==> src/rtl/weight_load_sched.sv <==
// Double-buffered weight-tile load scheduler: fills two banks ahead of the compute engine
// and hands them over in load order. Optional watchdog on the writer enabled by WLS_TIMEOUT_EN.
module weight_load_sched #(
  parameter int TILE_W      = 8,
  parameter int TIMEOUT_CYC = 65535
) (
  input  logic              clk,
  input  logic              rst,
  input  logic              run,
  input  logic [2:0]        layer_num,
  input  logic [TILE_W-1:0] tiles_per_layer,
  output logic              wr_start,
  output logic [2:0]        wr_layer,
  output logic              wr_bank,
  input  logic              wr_done,
  input  logic              cmp_req,
  input  logic              cmp_release,
  output logic              cmp_grant,
  output logic              cmp_bank,
  output logic [2:0]        cmp_layer,
  output logic              busy,
  output logic              done,
  output logic              err,
  output logic [1:0]        dbg_state
);

  localparam logic [1:0] S_IDLE  = 2'd0;
  localparam logic [1:0] S_ISSUE = 2'd1;
  localparam logic [1:0] S_WAIT  = 2'd2;
  localparam logic [1:0] S_DRAIN = 2'd3;

  localparam logic [1:0] B_EMPTY   = 2'd0;
  localparam logic [1:0] B_LOADING = 2'd1;
  localparam logic [1:0] B_FULL    = 2'd2;
  localparam logic [1:0] B_INUSE   = 2'd3;

  logic [1:0]        r_state;
  logic [1:0]        r_bank_st    [2];
  logic [2:0]        r_bank_layer [2];
  logic              r_wr_ptr;
  logic              r_rd_ptr;
  logic [TILE_W-1:0] r_tiles;
  logic [TILE_W-1:0] r_tile_cnt;
  logic [2:0]        r_layers;
  logic [2:0]        r_layer_cnt;

  logic w_active;
  logic w_inuse;
  logic w_timeout;
  logic w_grant_fire;
  logic w_rel_fire;
  logic w_last_tile;
  logic w_last_layer;
  logic w_drain_done;

  // Only the rd_ptr bank can ever be INUSE, since grants and releases follow load order.
  assign w_active     = (r_state != S_IDLE);
  assign w_inuse      = (r_bank_st[0] == B_INUSE) || (r_bank_st[1] == B_INUSE);
  assign w_grant_fire = w_active && !w_timeout && cmp_req && !w_inuse &&
                        (r_bank_st[r_rd_ptr] == B_FULL);
  assign w_rel_fire   = w_active && !w_timeout && cmp_release && w_inuse;
  assign w_last_tile  = (r_tile_cnt == r_tiles - TILE_W'(1));
  assign w_last_layer = (r_layer_cnt == r_layers - 3'd1);
  assign w_drain_done = (r_state == S_DRAIN) && w_rel_fire &&
                        (r_bank_st[~r_rd_ptr] == B_EMPTY);
  assign dbg_state    = r_state;

`ifdef WLS_TIMEOUT_EN
  localparam int TO_W = $clog2(TIMEOUT_CYC + 1);
  logic [TO_W-1:0] r_to_cnt;
  logic            r_err;

  assign w_timeout = (r_state == S_WAIT) && !wr_done && (r_to_cnt == TO_W'(TIMEOUT_CYC - 1));
  assign err       = r_err;

  // Counter sits at zero outside WAIT, so each WAIT entry starts a fresh window.
  always_ff @(posedge clk) begin
    if (rst) begin
      r_to_cnt <= '0;
      r_err    <= 1'b0;
    end else begin
      r_err    <= w_timeout;
      r_to_cnt <= (r_state == S_WAIT) ? r_to_cnt + TO_W'(1) : '0;
    end
  end
`else
  assign w_timeout = 1'b0;
  assign err       = 1'b0;
`endif

  always_ff @(posedge clk) begin
    if (rst) begin
      r_state     <= S_IDLE;
      r_wr_ptr    <= 1'b0;
      r_rd_ptr    <= 1'b0;
      r_tiles     <= '0;
      r_tile_cnt  <= '0;
      r_layers    <= '0;
      r_layer_cnt <= '0;
      wr_start    <= 1'b0;
      wr_layer    <= '0;
      wr_bank     <= 1'b0;
      cmp_grant   <= 1'b0;
      cmp_bank    <= 1'b0;
      cmp_layer   <= '0;
      busy        <= 1'b0;
      done        <= 1'b0;
      for (int i = 0; i < 2; i++) begin
        r_bank_st[i]    <= B_EMPTY;
        r_bank_layer[i] <= '0;
      end
    end else begin
      wr_start  <= 1'b0;
      cmp_grant <= 1'b0;
      done      <= 1'b0;

      if (w_grant_fire) begin
        cmp_grant            <= 1'b1;
        cmp_bank             <= r_rd_ptr;
        cmp_layer            <= r_bank_layer[r_rd_ptr];
        r_bank_st[r_rd_ptr]  <= B_INUSE;
      end
      if (w_rel_fire) begin
        r_bank_st[r_rd_ptr] <= B_EMPTY;
        r_rd_ptr            <= ~r_rd_ptr;
      end

      case (r_state)
        S_IDLE: begin
          if (run) begin
            r_layers    <= (layer_num == 3'd0) ? 3'd1 : layer_num;
            r_tiles     <= (tiles_per_layer == '0) ? TILE_W'(1) : tiles_per_layer;
            r_tile_cnt  <= '0;
            r_layer_cnt <= '0;
            r_wr_ptr    <= 1'b0;
            r_rd_ptr    <= 1'b0;
            busy        <= 1'b1;
            r_state     <= S_ISSUE;
          end
        end
        S_ISSUE: begin
          if (r_bank_st[r_wr_ptr] == B_EMPTY) begin
            wr_start               <= 1'b1;
            wr_layer               <= r_layer_cnt;
            wr_bank                <= r_wr_ptr;
            r_bank_st[r_wr_ptr]    <= B_LOADING;
            r_bank_layer[r_wr_ptr] <= r_layer_cnt;
            r_state                <= S_WAIT;
          end
        end
        S_WAIT: begin
          if (wr_done) begin
            r_bank_st[r_wr_ptr] <= B_FULL;
            r_wr_ptr            <= ~r_wr_ptr;
            r_state             <= S_ISSUE;
            if (!w_last_tile) begin
              r_tile_cnt <= r_tile_cnt + TILE_W'(1);
            end else begin
              r_tile_cnt <= '0;
              if (w_last_layer) r_state <= S_DRAIN;
              else              r_layer_cnt <= r_layer_cnt + 3'd1;
            end
          end else if (w_timeout) begin
            r_bank_st[0] <= B_EMPTY;
            r_bank_st[1] <= B_EMPTY;
            busy         <= 1'b0;
            r_state      <= S_IDLE;
          end
        end
        default: begin
          if (w_drain_done) begin
            done    <= 1'b1;
            busy    <= 1'b0;
            r_state <= S_IDLE;
          end
        end
      endcase
    end
  end

endmodule
==> config.mk <==
export PLATFORM = asap7
export DESIGN_NAME = weight_load_sched
export DESIGN_NICKNAME = d
export VERILOG_FILES = /design/src/rtl/weight_load_sched.sv
export SDC_FILE = /design/constraint.sdc
export NUM_CORES = 1
export LEC_CHECK = 0
export ABC_AREA = 1
export BUFFER_PORTS_ARGS = -buffer_cell BUFx2_ASAP7_75t_R
export CAP_MARGIN = 20
export CORE_UTILIZATION = 60
export CORNER = WC
export CTS_BUF_LIST = BUFx16f_ASAP7_75t_R
export CTS_CLUSTER_SIZE = 30
export DETAILED_ROUTE_END_ITERATION = 10
export GPL_TIMING_DRIVEN = 0
export PLACE_DENSITY = 0.8
export SYNTH_ARGS = -nofsm -noshare
export SYNTH_HDL_FRONTEND = slang
export SYNTH_SLANG_ARGS = --single-unit
==> constraint.sdc <==
# times in ps, capacitances in fF
create_clock -name clk -period 650 [get_ports clk]
set_input_delay 32.5 -clock clk [delete_from_list [all_inputs] [get_ports clk]]
set_output_delay 32.5 -clock clk [all_outputs]
set_load 0.5 [all_outputs]
==> metrics.csv, run 1 <==
stage,metric,value,unit
sta,Final min period,509,ps
pwr,Clock power frac,0.309,
route,total iterations of the first detailed-routing run,2,
hold_path,worst hold-check path type,in2reg,
sta,Final Setup Violations,0,
sta,"Hold Violations, Final",0,
critical_path,CP max stage cell,DFFHQNx1,
route,antenna-violating nets left,0,
pwr,pwr/cell area,5200,nW/um^2
synth,Synth Instances,347,
sta,Slew HR,0.615,
pwr,Worst VDD drop,0.00173,V
finish,"most common cell after layout, fill and taps aside",INVx1,
global_route,first-pass GRT wire length,1.13,mm
sta,Final Cycle Share,0.783,
synth,sequential share of the synthesized area,0.331,
floorplan,Die H,10.5,um
sta,worst hold slack,18.7,ps
floorplan,Core ar.,70.5,um^2
global_route,GR Util All Layers,0.0785,
sta,Setup TNS,0,ps
route,routed wire length,658,um
synth,"flops & latches, synth",49,
sta,Max Clk Rate,1960,MHz
finish,Final #Nets,401,
critical_path,Crit Path Category,reg2reg,
route,DRC Markers,0,
clocking,Root Buffer,BUFx16f,
finish,share of cells above drive strength 1,0.361,
pwr,internal power,0.172,mW
placed_design,port bufs,30,
floorplan,overall die area,110,um^2
synth,"Distinct cells, synth",34,
sta,RSZ-0062 raised after global routing,false,
clocking,clock sink count,49,
synth,warnings from Yosys,1,
sta,max-slew violations,0,
clocking,cts bufs inserted,5,
critical_path,crit start category,flip-flop,
critical_path,Crit Path Max Fanout,8,
sta,slew at the pin closest to its max-slew limit,123,ps
synth,Syn Nets,364,
pwr,Comb pwr share,0.336,
critical_path,CP Cell Sequence,NAND2x2 -> NOR2x2 -> NAND2x2 -> XOR2x1 -> XOR2x1 -> NAND2x2 -> OAI21x1 -> AO21x2 -> BUFx12f -> NOR2x2,
critical_path,most used cell along the critical path,NAND2x2,
clocking,Worst-Skew Late Latency,57,ps
clocking,CTS tree,done,
route,vias per cell,6.11,
global_route,gr ovfl total,0,
clocking,post-CTS setup buffer count,0,
route,initial drt markers,43,
job,# Max-Cap Violations,0,
synth,Post-Syn Area,43.1,um^2
pwr,switching share of power,0.325,
synth,area share of the largest cell type after synthesis,0.331,
critical_path,CP Capture Type,flip-flop,
synth,Synth area leaders,"DFFHQNx1 33%, NAND2x1 6.5%, INVx1 5.8%",
synth,Synth area leader,DFFHQNx1,
finish,most frequent cells in the layout,"57 x INVx1, 50 x BUFx2, 49 x DFFHQNx1, 32 x NAND2x1, 27 x NOR2x1",
floorplan,starting density of the core,0.611,
clocking,Worst-path clk slew,18,ps
floorplan,I/O pins,32,
pwr,Pleak,609,nW
clocking,post_cts resized,0,
clocking,cts hold-fix bufs,0,
status,run status,"complete, no violations",
finish,Final Cell Area,49.2,um^2
global_route,largest net degree at the start of global routing,17,
critical_path,Worst Path Required,687,ps
finish,Layout Utilization,0.698,
finish,Layout area overhead,14.1,%
finish,Fillers,374,
floorplan,Die X,10.5,um
clocking,worst-case clock buffer depth,2,
critical_path,Crit path arrival time,546,ps
route,Routed WL per cell,1.47,um
placed_design,Post-DP HPWL,523,um
sta,Clock Skews,3.87,ps
pwr,Seq pwr share,0.355,
route,vias,2731,
critical_path,Critical Path Max Stage Delay,125,ps
finish,Ant. Diodes,0,
pwr,Sw Pwr,0.0832,mW
clocking,H-tree levels,2,
global_route,vias in the first global route,2620,
synth,"Avg Cell Area, Syn",0.124,um^2
floorplan,Core Rows,31,
placed_design,gpl congestion,0.540,
placed_design,placed instance area,47.1,um^2
[per-layer routing]
metal | wire length [um] | vias to the layer above | track usage
M1 | - | 1167 | -
M2 | 292 | 1458 | 0.190
M3 | 298 | 89 | 0.147
M4 | 51 | 17 | 0.0246
M5 | 16 | 0 | 0.0214
M6 | 0 | 0 | 0
M7 | 0 | - | 0
[through the flow]
| step | power (mW) | instances | setup WS [ps] |
|---|---|---|---|
| global placement | 0.178 | 439 | 143 |
| finish | 0.256 | 447 | 141 |
| detailed placement | 0.179 | 439 | 143 |
| floorplan | 0.168 | 347 | 167 |
| global route | 0.264 | 447 | 126 |
| CTS | 0.257 | 447 | 142 |
[critical path: cells and delay by family, from the launching register on]
| kind | cells | cell delay, ps |
|---|---|---|
| AOI/OAI and AO/OA | 2 | 89 |
| xor gates and xnor gates | 2 | 95 |
| buffers and inverters | 1 | 35 |
| DFF | 1 | 125 |
| and+or+nand+nor | 5 | 140 |
[state kept, by name (all words and copies together), names as in the netlist, 2 cells and up, named ones only]
register	count
cmp_layer	3
r_layers	3
r_tile_cnt	8
r_layer_cnt	3
wr_layer	3
dbg_state	2
r_tiles	8
r_bank_st	4
r_bank_layer	6
[path summary, 6_finish.rpt]
path,startpoint,to,slack [ps],cells past startpoint
worst max-delay path,r_tiles[1]$_SDFFE_PP0P_,r_tile_cnt[5]$_SDFFE_PP0P_,141,10
worst min-delay path,tiles_per_layer[0],r_tiles[0]$_SDFFE_PP0P_,19,3
worst max register to register,r_tiles[1]$_SDFFE_PP0P_,r_tile_cnt[5]$_SDFFE_PP0P_,141,10
worst min register to register,wr_bank$_SDFFE_PP0P_,wr_bank$_SDFFE_PP0P_,98,2
[power by group through the flow]
stage / combinational (mW) / clock (mW) / sequential [mW]
floorplan: 0.0758 / 0 / 0.0920
global placement: 0.0850 / 0 / 0.0928
detailed placement: 0.0858 / 0 / 0.0929
CTS: 0.0864 / 0.0796 / 0.0909
global route: 0.0904 / 0.0820 / 0.0914
finish: 0.0859 / 0.0790 / 0.0909
[final cells by class]
type | instances | area, um^2 | area share
sequential | 49 | 14.3 | 0.290
multi-input combinational | 215 | 24.2 | 0.492
clock buffer | 6 | 1.92 | 0.0391
inverter | 60 | 2.73 | 0.0554
tap | 62 | 1.81 | 0.0367
tie | 1 | 0.0437 | 0.000889
buffer | 22 | 1.84 | 0.0373
timing repair buffer | 30 | 2.19 | 0.0444
clock inverter | 2 | 0.175 | 0.00356
[synth_stat cells]
library cell and n:
INVx1 57, XOR2x1 3, OR4x1 2, AO21x2 1, OA21x2 21, OAI21x1 8, INVx4 1, NOR2x1 27
NAND2x1 32, AO32x1 6, BUFx2 20, AND2x2 15, AOI21x1 16, XOR2x2 14, AND4x1 1, NOR3x1 6
NAND3x2 1, NOR2x2 9, OA211x2 8, AOI221x1 1, OR3x1 6, XNOR2x2 2, OA22x2 1, OR5x1 1
NAND2x2 4, INVx3 2, AO21x1 12, DFFHQNx1 49, BUFx12f 1, AND3x1 4, TIELOx1 1, AO22x1 4
BUFx5 1, NAND3x1 10
[cells by family (layout without fill, tap and decap cells)]
family | after synthesis | after routing | share of synthesized area
xor gates and xnor gates | 19 | 19 | 0.0717
buffers and inverters | 82 | 120 | 0.106
DFF | 49 | 49 | 0.331
AOI/OAI and AO/OA | 78 | 78 | 0.200
other | 1 | 1 | 0.00101
and+or+nand+nor | 118 | 118 | 0.290
Power figures use the tool's default switching activity.
==> inputs of run 2 (changes only) <==
Settings changed: CORE_UTILIZATION 60 to 54, PLACE_DENSITY 0.8 to 0.76.
Clock period 650 ps to 450 ps, I/O delays scaled along.
==> run 2 against run 1 <==
- via count is 3.1% higher
- critical path depth stayed put
- largest cell class unchanged
- sequential power is 43% higher
- hold slack worse by 8.2 ps
- critical endpoint is now r_tile_cnt[3]$_SDFFE_PP0P_
- setup slack worse by 160 ps
- critical path type unchanged
- the flow now finishes with violations (negative setup slack)
- clock power is 33% higher
- sequential share of layout area is 0.75 points lower
- first-iteration DRC count is 47% higher
- utilization is 3.6 points lower
- global-route usage is 0.20 points lower
==> metrics.csv, run 2 (synthesis results as in run 1) <==
stage,metric,value,unit
global_route,GR Util All Layers,0.0765,
finish,"most common cell after layout, fill and taps aside",BUFx2,
floorplan,starting density of the core,0.563,
critical_path,CP Capture Type,flip-flop,
sta,Max Clk Rate,2150,MHz
clocking,Worst-Skew Late Latency,57,ps
placed_design,Place WS,-55.9,ps
critical_path,CP max stage cell,DFFHQNx2,
critical_path,Crit Path Max Fanout,8,
clocking,worst-case clock buffer depth,2,
pwr,Worst VDD drop,0.00296,V
job,# Max-Cap Violations,0,
pwr,overall power,0.371,mW
critical_path,most used cell along the critical path,NOR2x1,
status,run status,"finished, violations left",
global_route,gr ovfl total,0,
sta,Clock Skews,4.05,ps
route,DRC Markers,0,
critical_path,Worst setup startpoint,r_tiles[1]$_SDFFE_PP0P_,
sta,slew at the pin closest to its max-slew limit,108,ps
critical_path,Worst Path Required,487,ps
global_route,vias in the first global route,2738,
critical_path,Crit path arrival time,501,ps
route,initial drt markers,63,
clocking,clock sink count,49,
placed_design,gpl congestion,0.536,
route,antenna-violating nets left,0,
clocking,CTS tree,done,
status,failing checks,negative setup slack,
hold_path,Hold Path Stages,3,
clocking,Root Buffer,BUFx16f,
sta,Slew HR,0.663,
placed_design,Post-DP HPWL,541,um
finish,biggest regs,"r_tile_cnt x8, r_tiles x8, r_bank_layer x6",
sta,Final Setup Violations,11,
critical_path,CP Cell Sequence,NAND2x2 -> NOR3x1 -> NOR2x1 -> NOR2x1 -> XOR2x1 -> NAND2x1 -> OAI21x1 -> AO21x2 -> BUFx12f -> NOR2x2,
sta,Final Cycle Share,1.03,
placed_design,port bufs,30,
critical_path,Crit Path Category,reg2reg,
hold_path,worst hold-check path type,in2reg,
critical_path,crit start category,flip-flop,
sta,max-slew violations,0,
finish,Ant. Diodes,0,
floorplan,overall die area,120,um^2
clocking,H-tree levels,2,
finish,share of cells above drive strength 1,0.403,
sta,Setup WS post-layout,-14.2,ps
route,vias per cell,6.04,
global_route,first-pass GRT wire length,1.21,mm
pwr,pwr/cell area,7330,nW/um^2
sta,Final min period,464,ps
hold_path,hold worst-path end,r_tiles[0]$_SDFFE_PP0P_,
finish,Final #Nets,418,
route,vias,2816,
pwr,Pleak,632,nW
route,Routed WL per cell,1.52,um
critical_path,Worst R2R Path Depth,10,
sta,RSZ-0062 raised after global routing,true,
floorplan,I/O pins,32,
floorplan,Die H,10.9,um
finish,Layout Utilization,0.661,
critical_path,worst r2r dst,r_tile_cnt[3]$_SDFFE_PP0P_,
route,routed wire length,706,um
finish,Layout area overhead,17.4,%
critical_path,FF-to-FF setup slack,-14,ps
clocking,Worst-path clk slew,18,ps
critical_path,Worst R2R Start,r_tiles[1]$_SDFFE_PP0P_,
critical_path,Bufs and invs on worst path,1,
floorplan,Die X,10.9,um
floorplan,Core Rows,32,
sta,"Hold Violations, Final",0,
critical_path,Critical Path Max Stage Delay,116,ps
critical_path,critical path's top delay family,simple AND/OR/NAND/NOR gates,
clocking,cts hold-fix bufs,0,
floorplan,Core ar.,76.5,um^2
route,total iterations of the first detailed-routing run,3,
clocking,cts bufs inserted,5,
global_route,largest net degree at the start of global routing,17,
finish,most frequent cells in the layout,"64 x BUFx2, 56 x INVx1, 47 x DFFHQNx1, 31 x NAND2x1, 25 x NOR2x1",
hold_path,hold_sp,tiles_per_layer[0],
run 2: cell count changes in the layout (fill, tap and decap cells not counted), sizes merged:
cell,before,now
INV,62,63
BUF,58,74
run 2: report_power, final:
part           internal [mW]  switching [mW]  total, mW  leakage, nW
clock                 0.0630          0.0420      0.105         40.0
combinational         0.0630          0.0722      0.136          463
sequential             0.119          0.0109      0.130          129
run 2: how the worst max path moves through the flow:
stage	endpoint	slack (ps)	cells past startpoint
2_1_floorplan	r_tile_cnt[0]$_SDFFE_PP0P_	-25	10
3_3_place_gp	r_tile_cnt[7]$_SDFFE_PP0P_	-52	10
3_5_place_dp	r_tile_cnt[7]$_SDFFE_PP0P_	-56	10
4_1_cts	r_tile_cnt[7]$_SDFFE_PP0P_	-13	10
5_1_grt	r_tile_cnt[1]$_SDFFE_PP0P_	-33	10
6_report	r_tile_cnt[3]$_SDFFE_PP0P_	-14	10
run 2: through the flow:
| step | hold slack (ps) | std cells | TNS (ps) | cell area (um^2) |
|---|---|---|---|---|
| floorplan | 40.6 | 347 | -200 | 43.1 |
| global placement | 69.4 | 441 | -435 | 47.2 |
| detailed placement | 71.2 | 441 | -480 | 47.2 |
| CTS | 10.0 | 462 | -131 | 50.2 |
| global route | 13.6 | 466 | -336 | 50.6 |
| finish | 10.4 | 466 | -128 | 50.6 |
run 2: final cells by class:
cell class / instances / area [um^2]
timing repair buffer: 47 / 3.51
sequential: 49 / 14.3
clock buffer: 5 / 1.60
fill: 397 / 25.9
clock inverter: 3 / 0.277
multi-input combinational: 215 / 24.4
buffer: 22 / 1.85
tap: 64 / 1.87
inverter: 60 / 2.74
tie: 1 / 0.0437
run 2: worst min-delay path: stages:
cell	delay (ps)
BUFx2	24
NOR2x1	17
AOI221x1	21
run 2: routing by layer:
layer	global-route usage	wire length, um	vias to the layer above
M7	0	0	-
M6	0	0	0
M5	0.0186	15	0
M4	0.0213	44	20
M3	0.157	357	92
M2	0.173	289	1504
M1	-	-	1200
run 2: timing repair:
action	CTS	global route
pin swaps	5	1
gates resized for setup	3	4
gates cloned	0	0
setup buffers	13	4
setup endpoints to repair	13	22
==> inputs of run 3 (changes only) <==
Settings changed: ABC_AREA 1 to 0, CORE_UTILIZATION 54 to 53, PLACE_DENSITY 0.76 to 0.75.
==> run 3 against run 2 <==
- cell area is 7.7% lower
- first-iteration DRC count is 1.6% lower
- maximum frequency is 4.6% higher
- critical endpoint is now dbg_state[1]$_SDFFE_PP0P_
- cell count is 9.9% lower
- highest routed layer unchanged
- global-route usage is 0.41 points higher
- utilization is 1.5 points lower
- flip-flop and latch count stayed put
- via count is 1.0% higher
- the run now ends clean
- sequential share of layout area is 2.3 points higher
==> metrics.csv, run 3 <==
stage,metric,value,unit
sta,slew at the pin closest to its max-slew limit,101,ps
route,vias per cell,6.77,
finish,Layout Utilization,0.646,
synth,sequential share of the synthesized area,0.355,
synth,Synth async-reset ratio,0,
sta,worst hold slack,33.2,ps
floorplan,Core Rows,31,
synth,"Distinct cells, synth",39,
finish,register area,14.3,um^2
route,M3 Wirelength,348,um
finish,"most common cell after layout, fill and taps aside",BUFx2,
synth,Synth area leader,DFFHQNx1,
finish,Fillers,414,
sta,Setup TNS,0,ps
pwr,Worst VDD drop,0.00253,V
pwr,pwr/cell area,6910,nW/um^2
route,total iterations of the first detailed-routing run,3,
sta,Final Cycle Share,0.986,
synth,"flops & latches, synth",49,
status,run status,"complete, no violations",
finish,biggest regs,"r_tile_cnt x8, r_tiles x8, r_bank_layer x6",
critical_path,crit start category,flip-flop,
finish,share of cells above drive strength 1,0.455,
critical_path,Crit Path Category,reg2reg,
route,routed wire length,716,um
critical_path,CP max stage cell,DFFHQNx1,
synth,Post-Syn Area,40.2,um^2
sta,Clock Skews,4.19,ps
sta,max-slew violations,0,
critical_path,Critical Path Max Stage Delay,110,ps
clocking,Root Buffer,BUFx16f,
finish,Final #Nets,374,
global_route,vias in the first global route,2669,
clocking,worst-case clock buffer depth,2,
placed_design,placed instance area,44.1,um^2
synth,Synth Instances,316,
floorplan,Die H,10.7,um
sta,Max Clk Rate,2250,MHz
finish,Layout area overhead,16.2,%
sta,Slew HR,0.684,
synth,Synth area leaders,"DFFHQNx1 36%, OA211x2 6.7%, BUFx2 6.2%",
global_route,first-pass GRT wire length,1.20,mm
finish,multi-input logic area,21.8,um^2
synth,area share of the largest cell type after synthesis,0.355,
critical_path,critical path's top delay family,simple AND/OR/NAND/NOR gates,
finish,Final Cell Area,46.7,um^2
clocking,Worst-path clk slew,19,ps
floorplan,starting density of the core,0.556,
clocking,H-tree levels,2,
critical_path,Crit Path Max Fanout,6,
route,Routed WL per cell,1.70,um
critical_path,CP Cell Sequence,AND5x2 -> AND5x2 -> NOR3x1 -> OR3x1 -> OR4x1 -> AOI21x1,
floorplan,I/O pins,32,
critical_path,Worst Path Required,485,ps
placed_design,gpl congestion,0.525,
floorplan,Core ar.,72.3,um^2
route,vias,2845,
clocking,CTS tree,done,
critical_path,Bufs and invs on worst path,0,
job,# Max-Cap Violations,0,
critical_path,CP Capture Type,flip-flop,
pwr,overall power,0.323,mW
clocking,cts bufs inserted,5,
sta,Final Setup Violations,0,
route,antenna-violating nets left,0,
route,DRC Markers,0,
pwr,Pleak,604,nW
floorplan,overall die area,115,um^2
global_route,largest net degree at the start of global routing,18,
sta,"Hold Violations, Final",0,
route,initial drt markers,62,
clocking,cts hold-fix bufs,0,
global_route,gr ovfl total,0,
sta,Final min period,444,ps
global_route,GR Util All Layers,0.0807,
critical_path,most used cell along the critical path,AND5x2,
finish,Ant. Diodes,0,
route,routed length on M2,295,um
clocking,clock sink count,49,
placed_design,Post-DP HPWL,540,um
synth,synth cell count leaders,"49 x DFFHQNx1, 34 x BUFx2, 28 x NAND2x1",
hold_path,worst hold-check path type,in2reg,
finish,most frequent cells in the layout,"68 x BUFx2, 49 x DFFHQNx1, 27 x INVx1, 27 x NAND2x1, 23 x OA211x2",
synth,most common cell in the synthesized netlist,DFFHQNx1,
synth,Syn Nets,333,
critical_path,Crit path arrival time,479,ps
placed_design,port bufs,29,
sta,RSZ-0062 raised after global routing,true,
floorplan,Die X,10.7,um
synth,"Avg Cell Area, Syn",0.127,um^2
synth,warnings from Yosys,1,
clocking,Worst-Skew Late Latency,58,ps
synth,prevailing post-synth register cell,DFFHQNx1,
route,M4 WL,56,um
==> run 3: cell count changes after synthesis, sizes merged, moves of 9 or more <==
cell / delta
AOI21: -14
NAND3: -9
OR3: +13
OR2: +12
BUF: +16
INV: -31
NOR2: -22
XOR2: -9
OA21: -17
OA211: +15
AND3: +11
==> run 3: cells by family after synthesis <==
group | share of synthesized area
other cells | 0.00109
simple gates | 0.295
flops | 0.355
xor+xnor | 0.0638
compound gates | 0.180
buf+inv | 0.105
==> run 3: worst reg2reg max path: cells and delay by family, from the launching register on <==
kind	cells	stage delay [ps]
flip-flops	1	110
AND/OR/NAND/NOR	5	293
AO/OA/AOI/OAI	1	20
==> run 3: power by group <==
part	switching, mW	internal, mW	total [mW]
Sequential	0.0103	0.117	0.128
Clock	0.0435	0.0637	0.107
Combinational	0.0391	0.0480	0.0875
Total	0.0929	0.229	0.323
==> run 3: worst paths after layout <==
check	slack (ps)	to	startpoint	cells past startpoint
worst max-delay path	6	dbg_state[1]$_SDFFE_PP0P_	r_tiles[1]$_SDFFE_PP0P_	6
worst max register to register	6	dbg_state[1]$_SDFFE_PP0P_	r_tiles[1]$_SDFFE_PP0P_	6
worst min register to register	87	busy$_SDFFE_PP0P_	busy$_SDFFE_PP0P_	1
worst min-delay path	33	r_layer_cnt[0]$_SDFFE_PP0P_	rst	3
==> run 3: repair_timing <==
action                     4_1_cts  5_1_grt
hold endpoints to repair         0        0
setup endpoints to repair       12       11
setup buffers                    2        3
pin swaps                        1        5
resized for setup                2        1
==> run 3: through the flow <==
step,setup slack [ps],cells
final,6.22,420
after CTS,1.42,417
after global routing,-1.63,420
after detailed placement,-22.0,407
after floorplan,9.52,316
after global placement,-20.8,407
==> run 3: per-layer routing <==
metal  vias up  global-route usage  share of wire
M7           -                   0              0
M6           0                   0              0
M5           0              0.0184          0.020
M4          19              0.0238          0.078
M3         121               0.162           0.49
M2        1554               0.186           0.41
M1        1151                   -              -
==> run 3: cell type report <==
type,instances,area share
Multi-Input combinational cell,199,0.466
Tap cell,62,0.0387
Tie cell,1,0.000936
Sequential cell,49,0.306
Inverter,29,0.0278
Clock inverter,3,0.0112
Buffer,38,0.0624
Timing Repair Buffer,34,0.0531
Clock buffer,5,0.0343
